<file path="src/rtl/spi_counter_master.sv">
// SPI master for a frequency-counter responder: loads a gate count, waits for the
// responder's done flag (or a timeout), then reads back the 56-bit count word.
module spi_counter_master #(
    parameter int          CLK_DIV   = 16,
    parameter int          SS_GUARD  = 16,
    parameter int          INT_BLANK = 64,
    parameter logic [31:0] TIMEOUT   = 32'hFFFF_FFFF
) (
    input  logic        clk,
    input  logic        rst,
    input  logic        start,
    input  logic [15:0] gate_count,
    output logic        busy,
    output logic        result_valid,
    output logic [39:0] result_upcount,
    output logic [15:0] result_downcount,
    output logic        result_timeout,
    output logic        start_error,
    output logic        SCK,
    output logic        SS,
    output logic        SDO,
    input  logic        SDI,
    input  logic        FPGA_INT
);
    typedef enum logic [3:0] {
        IDLE, LOAD_SETUP, LOAD_SHIFT, LOAD_HOLD, WAIT_INT,
        READ_SETUP, READ_SHIFT, READ_HOLD, DONE
    } state_t;

    localparam logic [31:0] HALF_LAST  = 32'(CLK_DIV - 1);
    localparam logic [31:0] GUARD_LAST = 32'(SS_GUARD - 1);
    localparam logic [31:0] BLANK_END  = 32'(INT_BLANK);
    localparam logic [31:0] TMO_LAST   = TIMEOUT - 32'd1;

    state_t      state_q, state_d;
    logic [31:0] cnt_q, cnt_d;
    logic [31:0] tmo_q, tmo_d;
    logic [5:0]  bit_q, bit_d;
    logic [55:0] tx_q, tx_d;
    logic [55:0] rx_q, rx_d;
    logic        sck_q, sck_d;
    logic        ss_q, ss_d;
    logic        flag_q, flag_d;
    logic        start_error_q, start_error_d;
    logic [39:0] up_q, up_d;
    logic [15:0] down_q, down_d;
    logic        res_tmo_q, res_tmo_d;
    logic [1:0]  sdi_sync_q, int_sync_q;
    logic [1:0]  fall_pipe_q;
    logic        fall_now;

    // NOTE: every _d signal gets its hold value first, so no path through this block infers a latch.
    always_comb begin
        state_d       = state_q;
        cnt_d         = cnt_q;
        tmo_d         = tmo_q;
        bit_d         = bit_q;
        tx_d          = tx_q;
        rx_d          = rx_q;
        sck_d         = sck_q;
        ss_d          = ss_q;
        flag_d        = flag_q;
        up_d          = up_q;
        down_d        = down_q;
        res_tmo_d     = res_tmo_q;
        start_error_d = 1'b0;
        fall_now      = 1'b0;

        // SDI is taken two cycles after each SCK fall, matching the synchronizer delay.
        if (state_q == READ_SHIFT && fall_pipe_q[1]) begin
            rx_d = {rx_q[54:0], sdi_sync_q[1]};
        end

        case (state_q)
            IDLE: begin
                if (start) begin
                    if (gate_count != 16'd0) begin
                        state_d = LOAD_SETUP;
                        tx_d    = {gate_count, 40'd0};
                        ss_d    = 1'b0;
                        cnt_d   = '0;
                        tmo_d   = '0;
                        flag_d  = 1'b0;
                    end else begin
                        start_error_d = 1'b1;
                    end
                end
            end
            LOAD_SETUP, READ_SETUP: begin
                cnt_d = cnt_q + 32'd1;
                if (cnt_q == GUARD_LAST) begin
                    cnt_d    = '0;
                    bit_d    = '0;
                    sck_d    = 1'b0;
                    fall_now = 1'b1;
                    state_d  = (state_q == LOAD_SETUP) ? LOAD_SHIFT : READ_SHIFT;
                end
            end
            LOAD_SHIFT, READ_SHIFT: begin
                cnt_d = cnt_q + 32'd1;
                if (cnt_q == HALF_LAST) begin
                    cnt_d = '0;
                    if (!sck_q) begin
                        sck_d = 1'b1;
                        tx_d  = {tx_q[54:0], 1'b0};
                        if (bit_q == 6'd55) begin
                            state_d = (state_q == LOAD_SHIFT) ? LOAD_HOLD : READ_HOLD;
                        end
                    end else begin
                        sck_d    = 1'b0;
                        fall_now = 1'b1;
                        bit_d    = bit_q + 6'd1;
                    end
                end
            end
            LOAD_HOLD, READ_HOLD: begin
                cnt_d = cnt_q + 32'd1;
                if (cnt_q == GUARD_LAST) begin
                    cnt_d = '0;
                    ss_d  = 1'b1;
                    if (state_q == LOAD_HOLD) begin
                        state_d = WAIT_INT;
                    end else begin
                        state_d   = DONE;
                        up_d      = rx_q[39:0];
                        down_d    = rx_q[55:40];
                        res_tmo_d = flag_q;
                    end
                end
            end
            WAIT_INT: begin
                if (cnt_q != BLANK_END) begin
                    cnt_d = cnt_q + 32'd1;
                end else if (int_sync_q[1] || tmo_q == TMO_LAST) begin
                    state_d = READ_SETUP;
                    flag_d  = !int_sync_q[1];
                    ss_d    = 1'b0;
                    tx_d    = '0;
                    rx_d    = '0;
                    cnt_d   = '0;
                end else begin
                    tmo_d = tmo_q + 32'd1;
                end
            end
            DONE:    state_d = IDLE;
            default: state_d = IDLE;
        endcase
    end

    // NOTE: registers update with non-blocking assignments so every flop samples pre-edge values.
    always_ff @(posedge clk or posedge rst) begin
        if (rst) begin
            state_q       <= IDLE;
            cnt_q         <= '0;
            tmo_q         <= '0;
            bit_q         <= '0;
            tx_q          <= '0;
            rx_q          <= '0;
            sck_q         <= 1'b1;
            ss_q          <= 1'b1;
            flag_q        <= 1'b0;
            start_error_q <= 1'b0;
            up_q          <= '0;
            down_q        <= '0;
            res_tmo_q     <= 1'b0;
            sdi_sync_q    <= '0;
            int_sync_q    <= '0;
            fall_pipe_q   <= '0;
        end else begin
            state_q       <= state_d;
            cnt_q         <= cnt_d;
            tmo_q         <= tmo_d;
            bit_q         <= bit_d;
            tx_q          <= tx_d;
            rx_q          <= rx_d;
            sck_q         <= sck_d;
            ss_q          <= ss_d;
            flag_q        <= flag_d;
            start_error_q <= start_error_d;
            up_q          <= up_d;
            down_q        <= down_d;
            res_tmo_q     <= res_tmo_d;
            sdi_sync_q    <= {sdi_sync_q[0], SDI};
            int_sync_q    <= {int_sync_q[0], FPGA_INT};
            fall_pipe_q   <= {fall_pipe_q[0], fall_now};
        end
    end

    // SDO is the shift-register MSB, so it only moves on SCK rise or SS assert.
    assign SDO              = tx_q[55];
    assign SCK              = sck_q;
    assign SS               = ss_q;
    assign busy             = (state_q != IDLE);
    assign result_valid     = (state_q == DONE);
    assign result_upcount   = up_q;
    assign result_downcount = down_q;
    assign result_timeout   = res_tmo_q;
    assign start_error      = start_error_q;

endmodule
</file>
<file path="config.mk">
export PLATFORM = asap7
export DESIGN_NAME = spi_counter_master
export DESIGN_NICKNAME = d
export VERILOG_FILES = /design/src/rtl/spi_counter_master.sv
export SDC_FILE = /design/constraint.sdc
export NUM_CORES = 1
export LEC_CHECK = 0
export BUFFER_PORTS_ARGS = -buffer_cell BUFx2_ASAP7_75t_R
export CAP_MARGIN = 40
export CELL_PAD_IN_SITES_DETAIL_PLACEMENT = 0
export CELL_PAD_IN_SITES_GLOBAL_PLACEMENT = 1
export CORE_AREA = 1 1 14.5 28
export CORNER = BC
export CTS_CLUSTER_DIAMETER = 50
export DETAILED_ROUTE_END_ITERATION = 10
export DIE_AREA = 0 0 15.5 29
export GPL_TIMING_DRIVEN = 1
export HOLD_SLACK_MARGIN = 10.0
export PLACE_DENSITY = 0.78
export SLEW_MARGIN = 20
export SYNTH_ARGS = -nofsm -noshare
export SYNTH_HDL_FRONTEND = slang
export SYNTH_SLANG_ARGS = --single-unit
export TNS_END_PERCENT = 20
</file>
<file path="constraint.sdc">
# times in ps, capacitances in fF
create_clock -name clk -period 860 [get_ports clk]
set_clock_uncertainty 15 [all_clocks]
set_input_delay 86 -clock clk [delete_from_list [all_inputs] [get_ports clk]]
set_output_delay 86 -clock clk [all_outputs]
set_load 2 [all_outputs]
</file>
==> results of run 1 <==
state kept, by name, summed over array words and instances (netlist names):
signal,flops
state_q,4
flag_q,1
start_error,1
result_downcount,16
rx_q,56
fall_pipe_q,2
SCK,1
sdi_sync_q,2
result_timeout,1
result_upcount,40
int_sync_q,2
bit_q,6
tmo_q,32
SS,1
cnt_q,32
tx_q,16
layer usage:
metal / part of all wire / track usage / wire length (um)
M7: 0 / 0 / 0
M3: 0.55 / 0.1895 / 1670
M5: 0.028 / 0.01956 / 84
M6: 0 / 0 / 0
M4: 0.066 / 0.01337 / 201
M2: 0.35 / 0.1681 / 1070
final timing paths:
path / start / to / slack [ps] / cells past startpoint
max: cnt_q[13]$_DFFE_PP0P_ / tx_q[52]$_DFFE_PP0P_ / 448 / 8
min in group asynchronous: rst / rx_q[21]$_DFF_PP0_ / 27 / 2
min reg2reg: fall_pipe_q[0]$_DFF_PP0_ / fall_pipe_q[1]$_DFF_PP0_ / 13 / 1
max reg2reg: cnt_q[13]$_DFFE_PP0P_ / tx_q[52]$_DFFE_PP0P_ / 448 / 8
max in group asynchronous: rst / SCK$_DFFE_PP1P_ / 659 / 3
min: fall_pipe_q[0]$_DFF_PP0_ / fall_pipe_q[1]$_DFF_PP0_ / 13 / 1
worst reg2reg max path: stages (launching register included):
cell         delay (ps)
DFFASRHQNx1          60
AND4x1               28
AND5x1               38
AND4x1               74
BUFx3                54
OAI21x1              26
AO211x2              49
NAND2x1              34
OA21x2               18
metrics by stage:
stage	std cells	util	instance area, um2	worst slack [ps]	hold WS [ps]
6_report	1579	0.5073	182.3	447.7	13.22
3_5_place_dp	1557	0.4947	177.8	458.4	16.97
5_1_grt	1579	0.5073	182.3	436.2	15.09
4_1_cts	1579	0.5073	182.3	455.3	14.24
2_1_floorplan	1333	-	169.5	206.7	15.83
3_3_place_gp	1551	0.4911	176.5	459.5	16.67
synthesized netlist by cell type, drive strengths merged:
| master | number |
|---|---|
| NAND3 | 1 |
| TIEHI | 1 |
| NAND2 | 100 |
| DFFASRHQN | 213 |
| OR3 | 32 |
| NOR3 | 1 |
| NOR2 | 20 |
| AO221 | 3 |
| AO211 | 2 |
| OR2 | 21 |
| AO22 | 1 |
| BUF | 69 |
| AOI21 | 21 |
| AOI211 | 1 |
| OR4 | 26 |
| INV | 180 |
| AND5 | 10 |
| OAI21 | 35 |
| OAI22 | 14 |
| AO21 | 114 |
| AND2 | 16 |
| AO32 | 2 |
| OA21 | 93 |
| AND3 | 50 |
| OA211 | 64 |
| OA22 | 1 |
| OR5 | 9 |
| AND4 | 15 |
| XOR2 | 6 |
power breakdown:
| part | leakage [nW] | internal, W | switching (W) |
|---|---|---|---|
| logic | 76.0 | 0.00000475 | 0.0000185 |
| registers | 23.1 | 0.000236 | 0.000000261 |
| clock network | 4.20 | 0.000134 | 0.000129 |
| total | 103 | 0.000374 | 0.000147 |
kinds of logic (layout without fill, tap and decap cells):
| group | after synthesis | count (layout) | share of synthesized area |
|---|---|---|---|
| compound gates | 351 | 351 | 0.2315 |
| simple gates | 301 | 301 | 0.1751 |
| buf+inv | 249 | 297 | 0.08317 |
| flops | 213 | 213 | 0.5040 |
| xor+xnor | 6 | 6 | 0.006006 |
| other cells | 1 | 213 | 0.0002730 |
timing repair:
item                                    in CTS  in global routing
endpoints found under the setup margin       0                  0
endpoints found under the hold margin        2                  0
hold buffers                                 2                  0
cell type report:
class	instances	area share
inverters	180	0.04334
flip-flops and latches	213	0.4428
tie cells	213	0.05110
multi-input cells	658	0.3626
repair buffers	97	0.04438
clock buffers	17	0.02263
well taps	198	0.03166
clock inverters	3	0.001439
==> impl_metrics.yaml, run 1 <==
floorplan:
  initial_core_util: 0.4458
  rows: 99
  die_y_um: 29
  ios: 84
  dieArea_um2: 449.5
  core_um2: 359.4
  fp.dieW_um: 15.50
placement:
  dp.final_hpwl_um: 2098
  numPortBuffers: 83
  globalplace.congestion: 0.5764
worst_setup_path:
  crit_type: "reg2reg"
  critPathLaunchType: "register"
  crit_chain: "AND4x1, AND5x1, AND4x1, BUFx3, OAI21x1, AO211x2, NAND2x1, OA21x2"
  slowest_stage: "AND4x1"
  critPathMaxFanout: 41
  required_ps: 891
  crit_buf_inv: 1
  cp.arrival_ps: 444
  max_stage_delay_ps: 73
  crit_path_end_kind: "register"
  cpMostUsedCell: "AND4x1"
  critPathTopFamily: "simple AND/OR/NAND/NOR gates"
clock_network:
  clock_path_buffers: 3
  cts_setup_buffers: 0
  numCtsBuffers: 12
  cts_tree: "built"
  clockRootBuffer: "BUFx8"
  htree_levels: 1
  clock-sinks: 213
  post_cts_resized: 0
  path_clk_slew_ps: 18
  clock_latency_ps: 63
timing:
  max-slew-margin-rel: 0.5298
  finalMaxSlewViolations: 0
  rsz0062_at_grt: "false"
  finalCritPeriodShare: 0.4794
  tns_ps: 0
  finalHoldViolations: 0
  period_needed_ps: 412.3
  tightest_slew_ps: 150.5
  clock.fmax_mhz: 2425
  setup_viol: 0
run:
  maxCapViolCount: 0
final_layout:
  layout-drive-gt1-share: 0.2426
  final_cell_mix: "213 x DFFASRHQNx1, 213 x TIEHIx1, 179 x INVx1"
  syn2layout_area_growth_pct: 13.80
  multi_input_area_um2: 66.12
  seq_area_um2: 80.74
  n_fill_cell: 1922
  nets: 1396
  num_antenna_cells: 0
detailed_routing:
  drtIter0Drc: 349
  dr.pass1.iters: 4
  routed-via-count: 10700
  remaining_drc_errors: 0
  drt_wl_total_um: 3027
  vias_per_cell: 6.776
  wl_per_cell_um: 1.917
  ant_nets: 0
power_and_ir_drop:
  powerDensity_mw_per_mm2: 2861
  total_power_w: 0.0005217
  peakVddDrop_uv: 1550
  leakagePower_nw: 103.2
yosys:
  yosysWarnings: 1
  synth_top_area_frac: 0.5040
  syn_area_um2: 160.2
  syn-instance-count: 1121
  ys_seq_area_frac: 0.5040
  syn_area_per_cell_um2: 0.1429
  synth_cell_types: 36
  synth_seq_cells: 213
  synth_largest_area_cell: "DFFASRHQNx1"
  ys_top_cells_by_area: "DFFASRHQNx1 50%, AO21x1 6.2%, OA21x2 5.9%, NAND2x1 5.5%, INVx1 4.9%"
global_route:
  grt-ovfl-total: 0
  grt_pass1_vias: 10200
  track_usage: 0.08101
  grt_max_degree: 85
  grt_pass1_wl_um: 4925
worst_hold_path:
  hp-class: "reg2reg"
status:
  status: "complete, no violations"
Note: power is estimated with default switching activity, not from simulation.
==> run 2: changes to the inputs <==
--- a/config.mk
+++ b/config.mk
@@ -16,7 +16,7 @@
 export DIE_AREA = 0 0 15.5 29
 export GPL_TIMING_DRIVEN = 1
 export HOLD_SLACK_MARGIN = 10.0
-export PLACE_DENSITY = 0.78
+export PLACE_DENSITY = 0.81
 export SLEW_MARGIN = 20
 export SYNTH_ARGS = -nofsm -noshare
 export SYNTH_HDL_FRONTEND = slang
==> constraint.sdc (replaced) <==
# times in ps, capacitances in fF
create_clock -name clk -period 360 [get_ports clk]
set_clock_uncertainty 15 [all_clocks]
set_input_delay 36 -clock clk [delete_from_list [all_inputs] [get_ports clk]]
set_output_delay 36 -clock clk [all_outputs]
set_load 2 [all_outputs]
==> run 2 against run 1 <==
Against the previous run:
- cell count rose by 4.4%
- die area unchanged
- non-clock buffer count rose by 70
- wire length up 4.7%
- sequential cell count unchanged
- maximum frequency up 22%
- global-route usage rose by 0.39 points
- power rose by 150%
- clock power grew to 2.5 times the previous value
- clock-buffer cell count is the same
==> impl_metrics.yaml, run 2 (same netlist as run 1, synthesis figures left out) <==
final_layout:
  nets: 1466
  layout-drive-gt1-share: 0.2791
  syn2layout_area_growth_pct: 17.17
  num_antenna_cells: 0
  final_cell_mix: "213 x DFFASRHQNx1, 213 x TIEHIx1, 179 x INVx1"
  regMostFlops: "rx_q"
  stdcell_area_um2: 187.7
  layout.cells.non_filler: 1649
  largest_reg_flops: 56
worst_setup_path:
  cp.arrival_ps: 368
  crit_chain: "OR4x1, OR2x2, OR5x1, AND5x1, OR2x4, BUFx6f, OR3x1, AOI21x1"
  max_stage_delay_ps: 54
  critPathLaunchType: "register"
  crit_buf_inv: 1
  crit_type: "reg2reg"
  slowest_stage: "DFFASRHQNx1"
  crit_path_end_kind: "register"
  critPathTopFamily: "simple AND/OR/NAND/NOR gates"
  required_ps: 391
  critPathMaxFanout: 20
power_and_ir_drop:
  leakagePower_nw: 107.4
  internal-power_w: 0.0009298
  pwr-share-clk: 0.514
  swShare: 0.2838
  powerDensity_mw_per_mm2: 6916
  p_comb_frac: 0.052
  p_sw_w: 0.0003685
  seqPwrFrac: 0.434
  peakVddDrop_uv: 3596
timing:
  finalCritPeriodShare: 0.9364
  max-slew-margin-rel: 0.3755
  setup_viol: 0
  clock.fmax_mhz: 2966
  finalHoldViolations: 0
  tns_ps: 0
  finalMaxSlewViolations: 0
  tightest_slew_ps: 199.8
  period_needed_ps: 337.1
  setup_slack_ps: 22.88
  rsz0062_at_grt: "false"
floorplan:
  ios: 84
  core_um2: 359.4
  rows: 99
  die_y_um: 29
  initial_core_util: 0.4458
  fp.dieW_um: 15.50
  dieArea_um2: 449.5
clock_network:
  clockRootBuffer: "BUFx8"
  clock_path_buffers: 3
  clock_latency_ps: 64
  clock-sinks: 213
  cts_tree: "built"
  cts_setup_buffers: 0
  cts_hold_buf: 50
  post_cts_resized: 0
  htree_levels: 1
  numCtsBuffers: 12
  path_clk_slew_ps: 17
placement:
  globalplace.congestion: 0.5720
  placedCellCount: 1579
  place_ws_ps: 32.72
  numPortBuffers: 83
  dp.final_hpwl_um: 2203
  dpl-instance-area_um2: 179.3
detailed_routing:
  drt_wl_total_um: 3170
  ant_nets: 0
  vias_per_cell: 6.739
  drtIter0Drc: 330
  remaining_drc_errors: 0
  wl_per_cell_um: 1.922
  dr.pass1.iters: 5
  routed-via-count: 11110
global_route:
  grt_pass1_wl_um: 5141
  grt_pass1_vias: 10510
  track_usage: 0.08486
  grt-ovfl-total: 0
  grt_max_degree: 92
worst_hold_path:
  hp-class: "in2async"
run:
  maxCapViolCount: 0
status:
  status: "complete, no violations"
run 2: changes by cell type in the layout (fill, tap and decap cells not counted), sizes merged:
cell and delta:
BUF +70
run 2: worst reg2reg max path, delay by kind of cell, from the launching register on:
family	cells	stage delay (ps)
DFF	1	54
and+or+nand+nor	6	213
buffers and inverters	1	29
AOI/OAI and AO/OA	1	9
run 2: power groups by stage:
stage	Sequential (W)	Combinational, W	Clock [W]
final	0.000563	0.0000673	0.000668
after global routing	0.000563	0.0000722	0.000698
after CTS	0.000564	0.0000665	0.000676
after detailed placement	0.000579	0.0000552	0
after global placement	0.000579	0.0000550	0
after floorplan	0.000582	0.0000418	0
run 2: worst paths after layout:
check,startpoint,end,slack (ps),depth (start not counted)
max,tmo_q[18]$_DFFE_PP0P_,cnt_q[8]$_DFFE_PP0P_,23,8
min,rst,cnt_q[9]$_DFFE_PP0P_,14,4
max reg2reg,tmo_q[18]$_DFFE_PP0P_,cnt_q[8]$_DFFE_PP0P_,23,8
min reg2reg,fall_pipe_q[0]$_DFF_PP0_,fall_pipe_q[1]$_DFF_PP0_,16,1
max in group asynchronous,rst,result_upcount[28]$_DFFE_PP0P_,201,5
min in group clk,fall_pipe_q[0]$_DFF_PP0_,fall_pipe_q[1]$_DFF_PP0_,16,1
run 2: through the flow:
step	hold WS, ps	power [W]	util
finish	14.31	0.001298	0.5223
global route	13.29	0.001333	0.5223
CTS	13.79	0.001307	0.5223
detailed placement	16.43	0.0006344	0.4989
global placement	16.10	0.0006343	0.4989
floorplan	11.03	0.0006239	-
run 2: routing by layer:
layer  routed length [um]  vias to the layer above  track usage
M7                      0                        -            0
M5                     91                        0      0.02091
M2                   1059                     6361       0.1686
M6                      0                        0            0
M1                      -                     4219            -
M4                    198                       67      0.01355
M3                   1820                      465       0.2046
run 2: area by class of cell:
type	count	area [um2]
fill	1968	171.7
sequential	213	80.74
multi-input combinational	658	66.12
timing repair buffer	167	13.08
tie	213	9.317
inverter	180	7.917
tap	198	5.774
clock buffer	17	4.389
clock inverter	3	0.3937
==> run 3: changes to the inputs <==
--- a/config.mk
+++ b/config.mk
@@ -17,6 +17,7 @@
 export GPL_TIMING_DRIVEN = 1
 export HOLD_SLACK_MARGIN = 10.0
 export PLACE_DENSITY = 0.81
+export RECOVER_POWER = 50
 export SLEW_MARGIN = 20
 export SYNTH_ARGS = -nofsm -noshare
 export SYNTH_HDL_FRONTEND = slang
==> run 3 against run 2 <==
Against the previous run:
- wire length grew 0.13%
- largest power group unchanged
- non-clock buffer count is the same
- sequential share of layout area is essentially flat
- critical path depth is the same
- cell count is the same
- register-to-register slack is essentially flat
- sequential cell count is the same
- largest cell class unchanged
- clock-buffer cell count is the same
- hold slack lost 0.079 ps
- combinational power shrank 1%
==> impl_metrics.yaml, run 3 (same netlist as run 1, synthesis figures left out) <==
status:
  status: "complete, no violations"
detailed_routing:
  remaining_drc_errors: 0
  drtIter0Drc: 355
  wl_per_cell_um: 1.925
  drt_wl_total_um: 3174
  vias_per_cell: 6.777
  ant_nets: 0
  dr.pass1.iters: 5
  routed-via-count: 11180
final_layout:
  final_cell_mix: "213 x DFFASRHQNx1, 213 x TIEHIx1, 179 x INVx1"
  layout-drive-gt1-share: 0.2791
  num_antenna_cells: 0
  syn2layout_area_growth_pct: 17.10
  stdcell_area_um2: 187.6
  nets: 1466
  n_fill_cell: 1972
  largest_reg_flops: 56
  regMostFlops: "rx_q"
  multi_input_area_um2: 66.12
  layout.cells.non_filler: 1649
  seq_area_um2: 80.74
power_and_ir_drop:
  leakagePower_nw: 107.2
  powerDensity_mw_per_mm2: 6920
  peakVddDrop_uv: 3608
timing:
  max-slew-margin-rel: 0.3767
  tightest_slew_ps: 199.5
  finalHoldViolations: 0
  period_needed_ps: 337.7
  rsz0062_at_grt: "false"
  setup_viol: 0
  clock.fmax_mhz: 2961
  tns_ps: 0
  finalMaxSlewViolations: 0
  finalCritPeriodShare: 0.9381
global_route:
  track_usage: 0.08486
  grt_pass1_wl_um: 5141
  grt_max_degree: 92
  grt-ovfl-total: 0
  grt_pass1_vias: 10510
worst_setup_path:
  critPathMaxFanout: 20
  max_stage_delay_ps: 53
  required_ps: 391
  crit_type: "reg2reg"
  crit_chain: "OR4x1, OR2x2, OR5x1, AND5x1, OR2x4, BUFx6f, OR3x1, AOI21x1"
  cp.arrival_ps: 368
  slowest_stage: "DFFASRHQNx1"
  crit_path_end_kind: "register"
  critPathLaunchType: "register"
run:
  maxCapViolCount: 0
floorplan:
  initial_core_util: 0.4458
  die_y_um: 29
  dieArea_um2: 449.5
  fp.dieW_um: 15.50
  rows: 99
  core_um2: 359.4
  ios: 84
placement:
  numPortBuffers: 83
  globalplace.congestion: 0.5720
  dp.final_hpwl_um: 2203
  dpl-instance-area_um2: 179.3
  placedCellCount: 1579
clock_network:
  post_cts_resized: 0
  clock_latency_ps: 64
  clockRootBuffer: "BUFx8"
  cts_hold_buf: 50
  cts_tree: "built"
  clock-sinks: 213
  clock_path_buffers: 3
  path_clk_slew_ps: 17
  htree_levels: 1
  cts_setup_buffers: 0
  numCtsBuffers: 12
worst_hold_path:
  hp-class: "in2async"
[run 3: changes by cell type in the layout (fill, tap and decap cells not counted)]
cell / delta
BUFx3: -8
BUFx2: +8
[run 3: per-layer routing]
layer	routed length, um	vias up	track usage	share of wire
M3	1819	486	0.2046	0.57
M4	202	70	0.01355	0.064
M7	0	-	0	0
M2	1059	6401	0.1686	0.33
M1	-	4219	-	-
M5	92	0	0.02091	0.029
M6	0	0	0	0
[run 3: final timing paths]
path	startpoint	to	slack [ps]	cells past startpoint
min	rst	cnt_q[9]$_DFFE_PP0P_	14	4
max reg2reg	tmo_q[18]$_DFFE_PP0P_	cnt_q[8]$_DFFE_PP0P_	22	8
max in group asynchronous	rst	result_upcount[28]$_DFFE_PP0P_	192	5
min reg2reg	fall_pipe_q[0]$_DFF_PP0_	fall_pipe_q[1]$_DFF_PP0_	16	1
min in group clk	fall_pipe_q[0]$_DFF_PP0_	fall_pipe_q[1]$_DFF_PP0_	16	1
max	tmo_q[18]$_DFFE_PP0P_	cnt_q[8]$_DFFE_PP0P_	22	8
[run 3: stage by stage]
stage               setup slack, ps  utilization  hold WS [ps]  power (W)
floorplan                     29.41            -         11.03  0.0006239
global placement              36.07       0.4989         16.10  0.0006343
detailed placement            32.72       0.4989         16.43  0.0006344
CTS                           32.21       0.5223         13.79   0.001307
global route                  19.77       0.5220         13.29   0.001332
finish                        22.30       0.5220         14.23   0.001298
[run 3: layout make-up]
class / instances / share of cell area
flip-flops and latches: 213 / 0.4304
clock buffers: 17 / 0.02339
inverters: 180 / 0.04220
clock inverters: 3 / 0.002098
repair buffers: 167 / 0.06909
multi-input cells: 658 / 0.3524
well taps: 198 / 0.03077
tie cells: 213 / 0.04966
[run 3: critical path, delay by kind of cell (launching register included)]
kind,cells,cell delay [ps]
simple gates,6,204
flops,1,53
buf+inv,1,25
compound gates,1,9
[run 3: report_power, final]
group	switching (W)	internal (W)	leakage [nW]
clock network	0.000321	0.000347	4.64
logic	0.0000472	0.0000192	79.5
registers	0.000000728	0.000563	23.1
